$ cat config.mk
export PLATFORM = asap7
export DESIGN_NAME = axi_lite_rd_arbiter_flat
export DESIGN_NICKNAME = d
export VERILOG_FILES = /design/src/rtl/axi_lite_rd_arbiter_if.sv /design/src/rtl/axi_lite_rd_arbiter.sv /design/src/flat_wrapper.sv
export SDC_FILE = /design/constraint.sdc
export NUM_CORES = 1
export LEC_CHECK = 0
export ABC_AREA = 1
export BUFFER_PORTS_ARGS = -buffer_cell BUFx4_ASAP7_75t_R
export CAP_MARGIN = 5
export CORE_MARGIN = 1
export CORE_UTILIZATION = 50
export CORNER = WC
export CTS_BUF_LIST = BUFx2_ASAP7_75t_R
export CTS_CLUSTER_DIAMETER = 30
export DETAILED_ROUTE_END_ITERATION = 6
export PLACE_DENSITY = 0.78
export REMOVE_ABC_BUFFERS = 1
export SYNTH_ARGS = -nofsm -noshare
export SYNTH_HDL_FRONTEND = slang
export SYNTH_SLANG_ARGS = --single-unit
$ cat constraint.sdc
# times in ps, capacitances in fF
create_clock -name clk -period 920 [get_ports clk]
set_clock_uncertainty 10 [all_clocks]
set_input_delay 46 -clock clk [delete_from_list [all_inputs] [get_ports clk]]
set_output_delay 46 -clock clk [all_outputs]
set_load 1 [all_outputs]
$ cat src/rtl/axi_lite_rd_arbiter_if.sv
// axi_lite_rd_arbiter_if: request/response ports of both requesters plus the shared AXI-lite read port
// slave  : arbiter side (takes requests and memory returns, drives readies, responses and the memory address)
// master : environment side (requesters and memory)
interface axi_lite_rd_arbiter_if;
  logic        i_req_valid;
  logic [31:0] i_req_addr;
  logic        i_req_ready;
  logic        i_rsp_valid;
  logic [63:0] i_rsp_data;
  logic [1:0]  i_rsp_resp;
  logic        d_req_valid;
  logic [31:0] d_req_addr;
  logic        d_req_ready;
  logic        d_rsp_valid;
  logic [63:0] d_rsp_data;
  logic [1:0]  d_rsp_resp;
  logic        m_arvalid;
  logic [31:0] m_araddr;
  logic        m_arready;
  logic [63:0] m_rdata;
  logic        m_rvalid;
  logic [1:0]  m_rresp;
  modport slave (
    input  i_req_valid, i_req_addr, d_req_valid, d_req_addr, m_arready, m_rdata, m_rvalid, m_rresp,
    output i_req_ready, i_rsp_valid, i_rsp_data, i_rsp_resp,
    output d_req_ready, d_rsp_valid, d_rsp_data, d_rsp_resp,
    output m_arvalid, m_araddr
  );
  modport master (
    output i_req_valid, i_req_addr, d_req_valid, d_req_addr, m_arready, m_rdata, m_rvalid, m_rresp,
    input  i_req_ready, i_rsp_valid, i_rsp_data, i_rsp_resp,
    input  d_req_ready, d_rsp_valid, d_rsp_data, d_rsp_resp,
    input  m_arvalid, m_araddr
  );
endinterface

$ cat src/rtl/axi_lite_rd_arbiter.sv
// axi_lite_rd_arbiter: shares one AXI-lite read port between instruction and data requesters, with watchdog
// clk, rst_n : clock and asynchronous active-low reset
// bus        : axi_lite_rd_arbiter_if.slave (i_/d_ request+response ports, m_ memory read port)
// busy       : high whenever a transaction is in flight
// TIMEOUT    : cycles from address issue to forced SLVERR response (2..255)
// ARB_RR_EN  : when defined, ties are broken round-robin; otherwise the data port always wins
module axi_lite_rd_arbiter #(
  parameter int TIMEOUT = 64
) (
  input  logic                        clk,
  input  logic                        rst_n,
  axi_lite_rd_arbiter_if.slave        bus,
  output logic                        busy
);
  typedef enum logic [1:0] {IDLE, ADDR, RESP} state_t;
  localparam logic [7:0] LIMIT = 8'(TIMEOUT - 1);
  state_t state, state_nxt;
  logic [31:0] addr;
  logic [7:0] cnt;
  logic owner_d, grant_d, grant_i, accept, got_r, expire, done;
`ifdef ARB_RR_EN
  // Reset value means "instruction granted last", so the data port wins the first tie.
  logic last_d;
  always_ff @(posedge clk or negedge rst_n)
    if (!rst_n) last_d <= 1'b0;
    else if (accept) last_d <= grant_d;
  assign grant_d = bus.d_req_valid & (~bus.i_req_valid | ~last_d);
`else
  assign grant_d = bus.d_req_valid;
`endif
  assign grant_i = bus.i_req_valid & ~grant_d;
  assign accept = state == IDLE && (grant_i || grant_d);
  // A real read return beats the watchdog when both land on the same cycle.
  assign got_r = state == RESP && bus.m_rvalid;
  assign expire = state != IDLE && cnt == LIMIT;
  assign done = got_r | expire;
  assign bus.m_araddr = addr;
  always_comb begin
    state_nxt = state;
    bus.i_req_ready = state == IDLE && grant_i;
    bus.d_req_ready = state == IDLE && grant_d;
    bus.m_arvalid = state == ADDR;
    busy = state != IDLE;
    if (accept) state_nxt = ADDR;
    else if (done) state_nxt = IDLE;
    else if (state == ADDR && bus.m_arready) state_nxt = RESP;
  end
  always_ff @(posedge clk or negedge rst_n)
    if (!rst_n) state <= IDLE;
    else state <= state_nxt;
  always_ff @(posedge clk or negedge rst_n)
    if (!rst_n) begin
      addr <= '0;
      owner_d <= 1'b0;
      cnt <= '0;
      bus.i_rsp_valid <= 1'b0;
      bus.i_rsp_data <= '0;
      bus.i_rsp_resp <= '0;
      bus.d_rsp_valid <= 1'b0;
      bus.d_rsp_data <= '0;
      bus.d_rsp_resp <= '0;
    end else begin
      if (accept) begin
        addr <= grant_d ? bus.d_req_addr : bus.i_req_addr;
        owner_d <= grant_d;
        cnt <= '0;
      end else if (state != IDLE) cnt <= cnt + 8'd1;
      bus.i_rsp_valid <= done & ~owner_d;
      bus.d_rsp_valid <= done & owner_d;
      if (done & ~owner_d) begin
        bus.i_rsp_data <= got_r ? bus.m_rdata : '0;
        bus.i_rsp_resp <= got_r ? bus.m_rresp : 2'b10;
      end
      if (done & owner_d) begin
        bus.d_rsp_data <= got_r ? bus.m_rdata : '0;
        bus.d_rsp_resp <= got_r ? bus.m_rresp : 2'b10;
      end
    end
endmodule

$ cat src/flat_wrapper.sv
// flat-port wrapper written by rule: the top's interface ports become plain ports
module axi_lite_rd_arbiter_flat 
#(
  parameter int TIMEOUT = 64
)
  (clk, rst_n, busy, bus_i_req_valid, bus_i_req_addr, bus_d_req_valid, bus_d_req_addr, bus_m_arready, bus_m_rdata, bus_m_rvalid, bus_m_rresp, bus_i_req_ready, bus_i_rsp_valid, bus_i_rsp_data, bus_i_rsp_resp, bus_d_req_ready, bus_d_rsp_valid, bus_d_rsp_data, bus_d_rsp_resp, bus_m_arvalid, bus_m_araddr);
  axi_lite_rd_arbiter_if bus_i ();
  input  logic clk;
  input  logic rst_n;
  output logic busy;
  input wire logic [$bits(bus_i.i_req_valid)-1:0] bus_i_req_valid;
  input wire logic [$bits(bus_i.i_req_addr)-1:0] bus_i_req_addr;
  input wire logic [$bits(bus_i.d_req_valid)-1:0] bus_d_req_valid;
  input wire logic [$bits(bus_i.d_req_addr)-1:0] bus_d_req_addr;
  input wire logic [$bits(bus_i.m_arready)-1:0] bus_m_arready;
  input wire logic [$bits(bus_i.m_rdata)-1:0] bus_m_rdata;
  input wire logic [$bits(bus_i.m_rvalid)-1:0] bus_m_rvalid;
  input wire logic [$bits(bus_i.m_rresp)-1:0] bus_m_rresp;
  output wire logic [$bits(bus_i.i_req_ready)-1:0] bus_i_req_ready;
  output wire logic [$bits(bus_i.i_rsp_valid)-1:0] bus_i_rsp_valid;
  output wire logic [$bits(bus_i.i_rsp_data)-1:0] bus_i_rsp_data;
  output wire logic [$bits(bus_i.i_rsp_resp)-1:0] bus_i_rsp_resp;
  output wire logic [$bits(bus_i.d_req_ready)-1:0] bus_d_req_ready;
  output wire logic [$bits(bus_i.d_rsp_valid)-1:0] bus_d_rsp_valid;
  output wire logic [$bits(bus_i.d_rsp_data)-1:0] bus_d_rsp_data;
  output wire logic [$bits(bus_i.d_rsp_resp)-1:0] bus_d_rsp_resp;
  output wire logic [$bits(bus_i.m_arvalid)-1:0] bus_m_arvalid;
  output wire logic [$bits(bus_i.m_araddr)-1:0] bus_m_araddr;
  assign bus_i.i_req_valid = bus_i_req_valid;
  assign bus_i.i_req_addr = bus_i_req_addr;
  assign bus_i.d_req_valid = bus_d_req_valid;
  assign bus_i.d_req_addr = bus_d_req_addr;
  assign bus_i.m_arready = bus_m_arready;
  assign bus_i.m_rdata = bus_m_rdata;
  assign bus_i.m_rvalid = bus_m_rvalid;
  assign bus_i.m_rresp = bus_m_rresp;
  assign bus_i_req_ready = bus_i.i_req_ready;
  assign bus_i_rsp_valid = bus_i.i_rsp_valid;
  assign bus_i_rsp_data = bus_i.i_rsp_data;
  assign bus_i_rsp_resp = bus_i.i_rsp_resp;
  assign bus_d_req_ready = bus_i.d_req_ready;
  assign bus_d_rsp_valid = bus_i.d_rsp_valid;
  assign bus_d_rsp_data = bus_i.d_rsp_data;
  assign bus_d_rsp_resp = bus_i.d_rsp_resp;
  assign bus_m_arvalid = bus_i.m_arvalid;
  assign bus_m_araddr = bus_i.m_araddr;
  axi_lite_rd_arbiter #(.TIMEOUT(TIMEOUT)) u_core (.clk(clk), .rst_n(rst_n), .bus(bus_i), .busy(busy));
endmodule
Word-level counts from Yosys, hierarchy flattened
Cells that the tools add are included.
{"block": "op_classes", "n_addsub": 1, "eq_ne": 3, "mux": 8, "bitwise_logic": 6, "reduce_logical": 11}
{"op": "$mux W64", "n": 1}
{"op": "$mux W32", "n": 1}
{"op": "$mux W8", "n": 2}
{"op": "$add A8 B1 Y8 const B", "n": 1}
{"op": "$eq A8 B6 Y1 const B", "n": 1}
{"op": "$mux W2", "n": 4}
{"op": "$logic_and A1 B1 Y1", "n": 6}
{"op": "$reduce_bool A2 Y1", "n": 2}
{"op": "$and A1 B1 Y1", "n": 3}
{"op": "$reduce_bool A3 Y1", "n": 1}
{"op": "$eq A2 B1 Y1 const B", "n": 1}
{"op": "$eq A2 B2 Y1 const B", "n": 1}
{"op": "$logic_not A2 Y1", "n": 1}
{"op": "$not A1 Y1", "n": 2}
{"op": "$logic_or A1 B1 Y1", "n": 1}
{"op": "$or A1 B1 Y1", "n": 1}
{"block": "word_totals", "reg_bits": 177, "in_bits": 136, "output_inout_bits": 170, "wordCells": 39}

Depth between registers and ports, before layout
Gate-level depths: netlist (run 1).
{"block": "depth", "depth_word": 5, "ltp_mapped": 9, "mapped_depth_nobuf": 7}

Worst setup path after synthesis (run 1)
OpenSTA, ideal clock, no wires.
{"block": "synth_timing", "path_kind": "reg-to-reg", "from": "register u_core.state[0]", "to": "register, netlist name u_core.bus.i_rsp_data[25]", "setup_ps": 38.5, "arrival_time_ps": 353.1, "required_ps": 871.5, "path_slack_ps": 518.5, "stages_incl_launch_ff": 9, "path_buffers": 2, "period_less_slack_ps": 401.5, "cell_sequence": "DFFASRHQNx1 > AND3x1 > INVx2 > OAI21x1 > NAND2x2 > INVx3 > BUFx12f > BUFx12f > OAI21x1"}
{"block": "synth_via", "elab_chain_len": 4, "elab_cells_between_ends": 7, "cone_classes": "eq/ne: 1; mux: 1; bitwise: 2; reduce/logical: 3"}
{"item": "start, declared", "line_no": "axi_lite_rd_arbiter.sv:17", "source": "state_t state, state_nxt;"}
{"item": "start signal, assigned", "line_no": "axi_lite_rd_arbiter.sv:50", "source": "else state <= state_nxt;"}
{"item": "$eq A2 B2 Y1 or $reduce_bool A2 Y1 (tied branches)", "line_no": "axi_lite_rd_arbiter.sv:34, axi_lite_rd_arbiter.sv:35"}
{"item": "$logic_and A1 B1 Y1, on equally long branches", "line_no": "axi_lite_rd_arbiter.sv:34, axi_lite_rd_arbiter.sv:35"}
{"item": "$or A1 B1 Y1", "line_no": "axi_lite_rd_arbiter.sv:36", "source": "assign done = got_r | expire;"}
{"item": "$and A1 B1 Y1", "line_no": "axi_lite_rd_arbiter.sv:70", "source": "if (done & ~owner_d) begin"}
Several ways; a longest one is shown, not always the timed one.
A chain may end at the register's enable or synchronous reset.

Worst setup path after layout (run 1)
{"block": "layout_timing", "from": "register u_core.state[1]", "to": "register, netlist name u_core.bus.d_rsp_valid"}
{"block": "layout_via", "elab_chain_len": 4, "elab_cells_between_ends": 6, "cone_classes": "eq/ne: 1; bitwise: 2; reduce/logical: 3"}
{"item": "$eq A2 B2 Y1 or $reduce_bool A2 Y1 (tied branches)", "line_no": "axi_lite_rd_arbiter.sv:34, axi_lite_rd_arbiter.sv:35"}
{"item": "$logic_and A1 B1 Y1, on equally long branches", "line_no": "axi_lite_rd_arbiter.sv:34, axi_lite_rd_arbiter.sv:35"}
{"item": "$or A1 B1 Y1 (*)", "line_no": "axi_lite_rd_arbiter.sv:36"}
{"item": "$and A1 B1 Y1 (*)", "line_no": "axi_lite_rd_arbiter.sv:69", "source": "bus.d_rsp_valid <= done & owner_d;"}
Mark *: on every way between the ends. The rest lies on a longest branch, timed or not.

==> flow_summary.toml, run 1 <==
[drt]
wl_m4_um = 564
detail-route-antenna-nets = 0
drt_first_iter_violations = 245
drt-m2-wl_um = 1160
vias_per_cell = 6.17
detail_route.wirelength_um = 3630
highest-signal-layer = "M5"
detailed_route_drc_error_count = 0
detailedRoute.firstPassIterationCount = 4
route.detailed.wl_per_inst_um = 1.96
vias = 11400
wl_m3_um = 1800

[global_routing]
grt_max_degree = 105
gr-usage-all-layers_pct = 12.7
grt_pass1_vias = 10300
globalRoute.totalOverflow = 0
grt_pass1_wl_um = 5330

[critical_path]
critical_path.max_fanout = 48
endpoint_kind = "flop"
startpoint = "u_core.state[1]$_DFFE_PN0P_"
kind_of_start_point_of_the_critical_path = "flop"
setup.worst_path.class = "flop to flop"
timing.critical_path.arrival_ps = 724
r2r-start = "u_core.state[1]$_DFFE_PN0P_"
timing.critical_path.required_ps = 1005
worst-r2r-setup-slack_ps = 281

[yosys]
post_synthesis_compound_gate_area_fraction_pct = 17.7
postSynth.asyncResetShare_pct = 100
ys_dominant_reg_cell = "DFFASRHQNx1_ASAP7_75t_R"
synth_comb_area_leader = "compound AO/OA/AOI/OAI gates"
netlist_instances = 921
synth_cell_type_count = 28
synth_adder_area_share_pct = 0
mappedNetlistArea_sq_um = 127
synth_seq_area_share_pct = 52.7
yosys.area_share.xor_xnor_pct = 0.126
syn_avg_cell_area_sq_um = 0.138
simple_gate_portion_of_the_synthesized_area_pct = 16.0
ys.warnings.count = 1
postSynthRegisterBits = 177

[final_layout]
final_layout_size_suffix_gt1_share_pct = 44.9
post_layout_nonfiller_instances = 1849
finalInstanceArea_sq_um = 193
num_antenna_cells = 0
layout.cells.most_common_list = "BUFx2_ASAP7_75t_R (369), BUFx4_ASAP7_75t_R (304), INVx1_ASAP7_75t_R (243), DFFASRHQNx1_ASAP7_75t_R (177), TIEHIx1_ASAP7_75t_R (177)"
fin_nets = 1856
syn_to_final_growth_pct = 51.6
final_common_cell = "BUFx2_ASAP7_75t_R"

[power_and_ir_drop]
p_switching_uw = 334
power.total_uw = 915
worst_ir_drop_vdd_v = 0.00234
power.switching_fraction_pct = 36.5
power.static_leakage_nw = 2020
combPwrFrac_pct = 49.9
internal_power_consumption_uw = 579
p_clk_share_pct = 9.9
power_per_cell_area_nw_per_um2 = 4740
share_seq_of_total_power_pct = 40.2

[floorplan]
top_level_ports = 306
num_rows = 58
die_area_sq_um = 322
core_region_area_sq_um = 249
floorplan.initialDensity_pct = 51.0
die_height_um = 18.0
dieWidth_um = 18.0

[sta]
timing.slew.headroom_pct = 8.92
worst_slew_pin_slew_ps = 291
finalSetupTns_ps = 0
post-route-min-period_ps = 639
final_max_slew_viol_count = 0
rsz_0062_raised_after_global_routing = "no"
setup_slack_ps = 281
setup-violations-final = 0
maxClockFrequency_ghz = 1.57
final_hold_viol_count = 0
timing.final.crit_share_pct = 69.4

[placement]
place.gp.congestion = 0.565
place_inst = 1468
post-place-ws_ps = 304
post-dp-hpwl_um = 2210
portBuffers = 305
post_dp_cell_area_sq_um = 164

[run_status]
status = "finished clean"

[clock_network]
h_tree_lvl_count = 4
cts.root.buffer_cell = "BUFx2_ASAP7_75t_R"
cts.path.max_buffers = 2
cts-buffers-inserted = 17
clock_sinks = 177
cts_tree = "built"
cts.clk_slew.worst_paths_ps = 78
clock_latency_ps = 135

[min_path]
worst_hold_path_type = "primary input to flop"
hold_start = "bus_m_rdata[3]"

[job]
max_cap_violations = 0
## state kept, by name (all words and copies together), names as in the netlist
register / flops
u_core.bus.d_rsp_data: 64
u_core.bus.d_rsp_resp: 2
u_core.bus.d_rsp_valid: 1
u_core.bus.i_rsp_data: 64
u_core.bus.i_rsp_resp: 2
u_core.bus.i_rsp_valid: 1
u_core.bus.m_araddr: 32
u_core.cnt: 8
u_core.owner_d: 1
u_core.state: 2
## cell type report
type                    instances  area, sq um
clock buffers                  19         1.39
fillers                      1093         56.4
well taps                     116         3.38
multi-input cells             437         43.1
flip-flops and latches        177         67.1
clock inverters                13         1.90
inverters                     249         11.1
tie cells                     177         7.74
repair buffers                661         57.4
## routing by layer
| layer | global-route usage (%) | vias to the layer above |
|---|---|---|
| M7 | 0 | - |
| M6 | 0 | 0 |
| M4 | 6.50 | 141 |
| M2 | 28.3 | 6020 |
| M5 | 2.76 | 0 |
| M1 | - | 4243 |
| M3 | 25.2 | 1010 |
## synth_stat cells (3+ instances only)
cell type / n / area (sq um)
AO21x1_ASAP7_75t_R: 68 / 5.95
OR3x1_ASAP7_75t_R: 130 / 11.4
OA21x2_ASAP7_75t_R: 3 / 0.306
OAI21x1_ASAP7_75t_R: 133 / 15.5
AND2x2_ASAP7_75t_R: 68 / 5.95
DFFASRHQNx1_ASAP7_75t_R: 177 / 67.1
BUFx2_ASAP7_75t_R: 40 / 2.92
INVx2_ASAP7_75t_R: 3 / 0.175
INVx1_ASAP7_75t_R: 244 / 10.7
NAND2x2_ASAP7_75t_R: 3 / 0.437
BUFx3_ASAP7_75t_R: 7 / 0.612
AND3x1_ASAP7_75t_R: 5 / 0.437
NOR2x1_ASAP7_75t_R: 9 / 0.787
NAND2x1_ASAP7_75t_R: 5 / 0.437
BUFx12f_ASAP7_75t_R: 10 / 2.62
## metrics by stage
| stage | utilization (%) | hold slack (ps) |
|---|---|---|
| 2_1_floorplan | - | 7.75 |
| 3_3_place_gp | 65.8 | 70.1 |
| 3_5_place_dp | 65.8 | 71.1 |
| 4_1_cts | 75.8 | 0.117 |
| 5_1_grt | 77.4 | -3.82 |
| 6_report | 77.4 | 8.86 |
## repair_timing
action | 4_1_cts | 5_1_grt
hold endpoints to repair | 255 | 74
hold buffers | 295 | 54
setup buffers | 0 | 0
## path summary, 6_finish.rpt
check / end / cells after the start
worst min register to register: u_core.bus.i_rsp_data[56]$_DFFE_PN0P_ / 1
worst min-delay path: u_core.bus.i_rsp_data[3]$_DFFE_PN0P_ / 6
min in group asynchronous: u_core.bus.i_rsp_data[63]$_DFFE_PN0P_ / 6
worst max register to register: u_core.bus.d_rsp_valid$_DFF_PN0_ / 7
worst max-delay path: u_core.bus.d_rsp_valid$_DFF_PN0_ / 7
max in group asynchronous: u_core.bus.i_rsp_data[21]$_DFFE_PN0P_ / 6
## worst max-delay path, cell delays in order, from the launching register on
cell and delay, ps:
DFFASRHQNx1_ASAP7_75t_R 125, INVx2_ASAP7_75t_R 28, AND3x1_ASAP7_75t_R 61, INVx4_ASAP7_75t_R 45
OAI21x1_ASAP7_75t_R 43, NAND2x2_ASAP7_75t_R 29, INVx3_ASAP7_75t_R 119, BUFx5_ASAP7_75t_R 111
## power groups by stage
stage          Sequential [mW]  Combinational (mW)  Clock [mW]
2_1_floorplan            0.368               0.219           0
3_3_place_gp             0.369               0.418           0
3_5_place_dp             0.372               0.423           0
4_1_cts                  0.366               0.448      0.0911
5_1_grt                  0.372               0.478      0.0966
6_report                 0.368               0.456      0.0910
## logic make-up (layout without fill, tap and decap cells)
| kind of cell | count (synthesis) | after routing |
|---|---|---|
| buf+inv | 306 | 942 |
| compound gates | 210 | 210 |
| xor+xnor | 1 | 1 |
| simple gates | 226 | 226 |
| other cells | 1 | 177 |
| flops | 177 | 177 |
Note: power is estimated with default switching activity, not from simulation.
==> inputs of run 2 (changes only) <==
--- a/config.mk
+++ b/config.mk
@@ -9,12 +9,12 @@
 export BUFFER_PORTS_ARGS = -buffer_cell BUFx4_ASAP7_75t_R
 export CAP_MARGIN = 5
 export CORE_MARGIN = 1
-export CORE_UTILIZATION = 50
+export CORE_UTILIZATION = 49
 export CORNER = WC
 export CTS_BUF_LIST = BUFx2_ASAP7_75t_R
 export CTS_CLUSTER_DIAMETER = 30
 export DETAILED_ROUTE_END_ITERATION = 6
-export PLACE_DENSITY = 0.78
+export PLACE_DENSITY = 0.8
 export REMOVE_ABC_BUFFERS = 1
 export SYNTH_ARGS = -nofsm -noshare
 export SYNTH_HDL_FRONTEND = slang
==> constraint.sdc (replaced) <==
# times in ps, capacitances in fF
create_clock -name clk -period 560 [get_ports clk]
set_clock_uncertainty 10 [all_clocks]
set_input_delay 28 -clock clk [delete_from_list [all_inputs] [get_ports clk]]
set_output_delay 28 -clock clk [all_outputs]
set_load 1 [all_outputs]
==> flow_summary.toml, run 2 (same netlist as run 1, synthesis figures left out) <==
[run_status]
status = "finished clean"

[global_routing]
grt_pass1_wl_um = 5340
grt_pass1_vias = 10800
gr-usage-all-layers_pct = 12.5
globalRoute.totalOverflow = 0
grt_max_degree = 101

[clock_network]
clock_sinks = 177
cts.repair_timing.setup_buffer_count = 0
h_tree_lvl_count = 4
hold_buffers = 306
cts_tree = "built"
cts-buffers-inserted = 17
cts.path.max_buffers = 2
cts.clk_slew.worst_paths_ps = 78
clock_latency_ps = 136
cts.root.buffer_cell = "BUFx2_ASAP7_75t_R"

[critical_path]
endpoint_kind = "flop"
critical-path-top-delay-family = "buffers and inverters"
critical_path.max_fanout = 100
worst-r2r-setup-slack_ps = 25
rr_endpoint = "u_core.bus.i_rsp_data[63]$_DFFE_PN0P_"
crit_slowest_cell = "DFFASRHQNx1_ASAP7_75t_R"
cpPeakStageDelay_ps = 128
critical_path.n_buffers_inverters = 4
r2r-start = "u_core.state[1]$_DFFE_PN0P_"
timing.critical_path.arrival_ps = 628
crit_path_cell_chain = "INVx2 -> AND3x1 -> INVx4 -> BUFx5 -> OR3x1 -> BUFx2 -> OAI21x1"
timing.reg2reg.worst_path_depth = 7
setup.worst_path.class = "flop to flop"
timing.critical_path.required_ps = 653
kind_of_start_point_of_the_critical_path = "flop"

[sta]
timing.final.crit_share_pct = 95.6
worst_slew_pin_slew_ps = 280
setup-violations-final = 0
final_max_slew_viol_count = 0
final_hold_viol_count = 0
timing.slew.headroom_pct = 12.5
rsz_0062_raised_after_global_routing = "no"
worst_case_hold_slack_ps = 8.12
maxClockFrequency_ghz = 1.87
post-route-min-period_ps = 535

[floorplan]
die_height_um = 18.1
floorplan.initialDensity_pct = 49.7
dieWidth_um = 18.1
num_rows = 59
core_region_area_sq_um = 256
die_area_sq_um = 328
top_level_ports = 306

[drt]
detail_route.wirelength_um = 3780
detailedRoute.firstPassIterationCount = 4
drt_first_iter_violations = 287
detail-route-antenna-nets = 0
detailed_route_drc_error_count = 0
route.detailed.wl_per_inst_um = 1.95
vias = 12000
vias_per_cell = 6.19

[placement]
post-dp-hpwl_um = 2260
place.gp.congestion = 0.567
portBuffers = 305
place_inst = 1477
post_dp_cell_area_sq_um = 165

[final_layout]
finalInstanceArea_sq_um = 199
layout.cells.most_common_list = "BUFx2_ASAP7_75t_R (451), BUFx4_ASAP7_75t_R (304), INVx1_ASAP7_75t_R (243), DFFASRHQNx1_ASAP7_75t_R (177), TIEHIx1_ASAP7_75t_R (177)"
fin_nets = 1942
num_antenna_cells = 0
final_layout_size_suffix_gt1_share_pct = 47.5
post_layout_nonfiller_instances = 1937
final_common_cell = "BUFx2_ASAP7_75t_R"
syn_to_final_growth_pct = 56.5
final_core_utilization_pct = 77.8

[min_path]
hold_start = "bus_m_rdata[13]"
hold-path-cell-count = 7
worst_hold_path_type = "primary input to flop"
worst_hold_path.endpoint = "u_core.bus.i_rsp_data[13]$_DFFE_PN0P_"

[power_and_ir_drop]
power_per_cell_area_nw_per_um2 = 7720
power.static_leakage_nw = 2130
worst_ir_drop_vdd_v = 0.00399

[job]
max_cap_violations = 0
## run 2: layout make-up
class	count	area (sq um)
Clock inverter	14	1.75
Tap cell	118	3.44
Clock buffer	18	1.31
Sequential cell	177	67.1
Multi-Input combinational cell	437	43.1
Inverter	249	11.1
Timing Repair Buffer	747	63.9
Fill cell	1068	57.0
Tie cell	177	7.74
## run 2: how the worst max path moves through the flow
stage / startpoint / end / slack, ps / depth (start not counted)
2_1_floorplan: u_core.owner_d$_DFFE_PN0P_ / u_core.bus.d_rsp_data[0]$_DFFE_PN0P_ / -444 / 4
3_3_place_gp: u_core.state[1]$_DFFE_PN0P_ / u_core.bus.d_rsp_data[20]$_DFFE_PN0P_ / 98 / 6
3_5_place_dp: u_core.state[1]$_DFFE_PN0P_ / u_core.bus.i_rsp_data[22]$_DFFE_PN0P_ / 90 / 6
6_report: u_core.state[1]$_DFFE_PN0P_ / u_core.bus.i_rsp_data[63]$_DFFE_PN0P_ / 25 / 7
5_1_grt: u_core.state[1]$_DFFE_PN0P_ / u_core.bus.i_rsp_data[63]$_DFFE_PN0P_ / 30 / 7
4_1_cts: u_core.state[0]$_DFFE_PN0P_ / bus_i_req_ready / 50 / 4
## run 2: through the flow
step | worst slack, ps | TNS [ps] | total power, mW
2_1_floorplan | -444 | -49397 | 0.963
3_3_place_gp | 97.5 | 0 | 1.30
3_5_place_dp | 89.8 | 0 | 1.31
4_1_cts | 50.4 | 0 | 1.50
5_1_grt | 29.6 | 0 | 1.59
6_report | 24.9 | 0 | 1.54
## run 2: worst min-delay path, cell delays in order
cell and delay (ps):
BUFx2_ASAP7_75t_R 24, BUFx4_ASAP7_75t_R 38, BUFx2_ASAP7_75t_R 30, INVx1_ASAP7_75t_R 11, BUFx2_ASAP7_75t_R 26, OR3x1_ASAP7_75t_R 25, OAI21x1_ASAP7_75t_R 12
## run 2: power by group
group          internal (mW)  total [mW]  switching [mW]
Sequential             0.496       0.606           0.110
Clock                 0.0385       0.150           0.111
Combinational          0.439       0.783           0.342
## run 2: metal layers
metal	wire length, um	vias to the layer above	part of all wire, %	global-route usage [%]
M1	-	4415	-	-
M2	1110	6336	29	26.5
M3	1940	1077	51	25.8
M4	609	160	16	6.77
M5	126	0	3.3	2.52
M6	0	0	0	0
M7	0	-	0	0
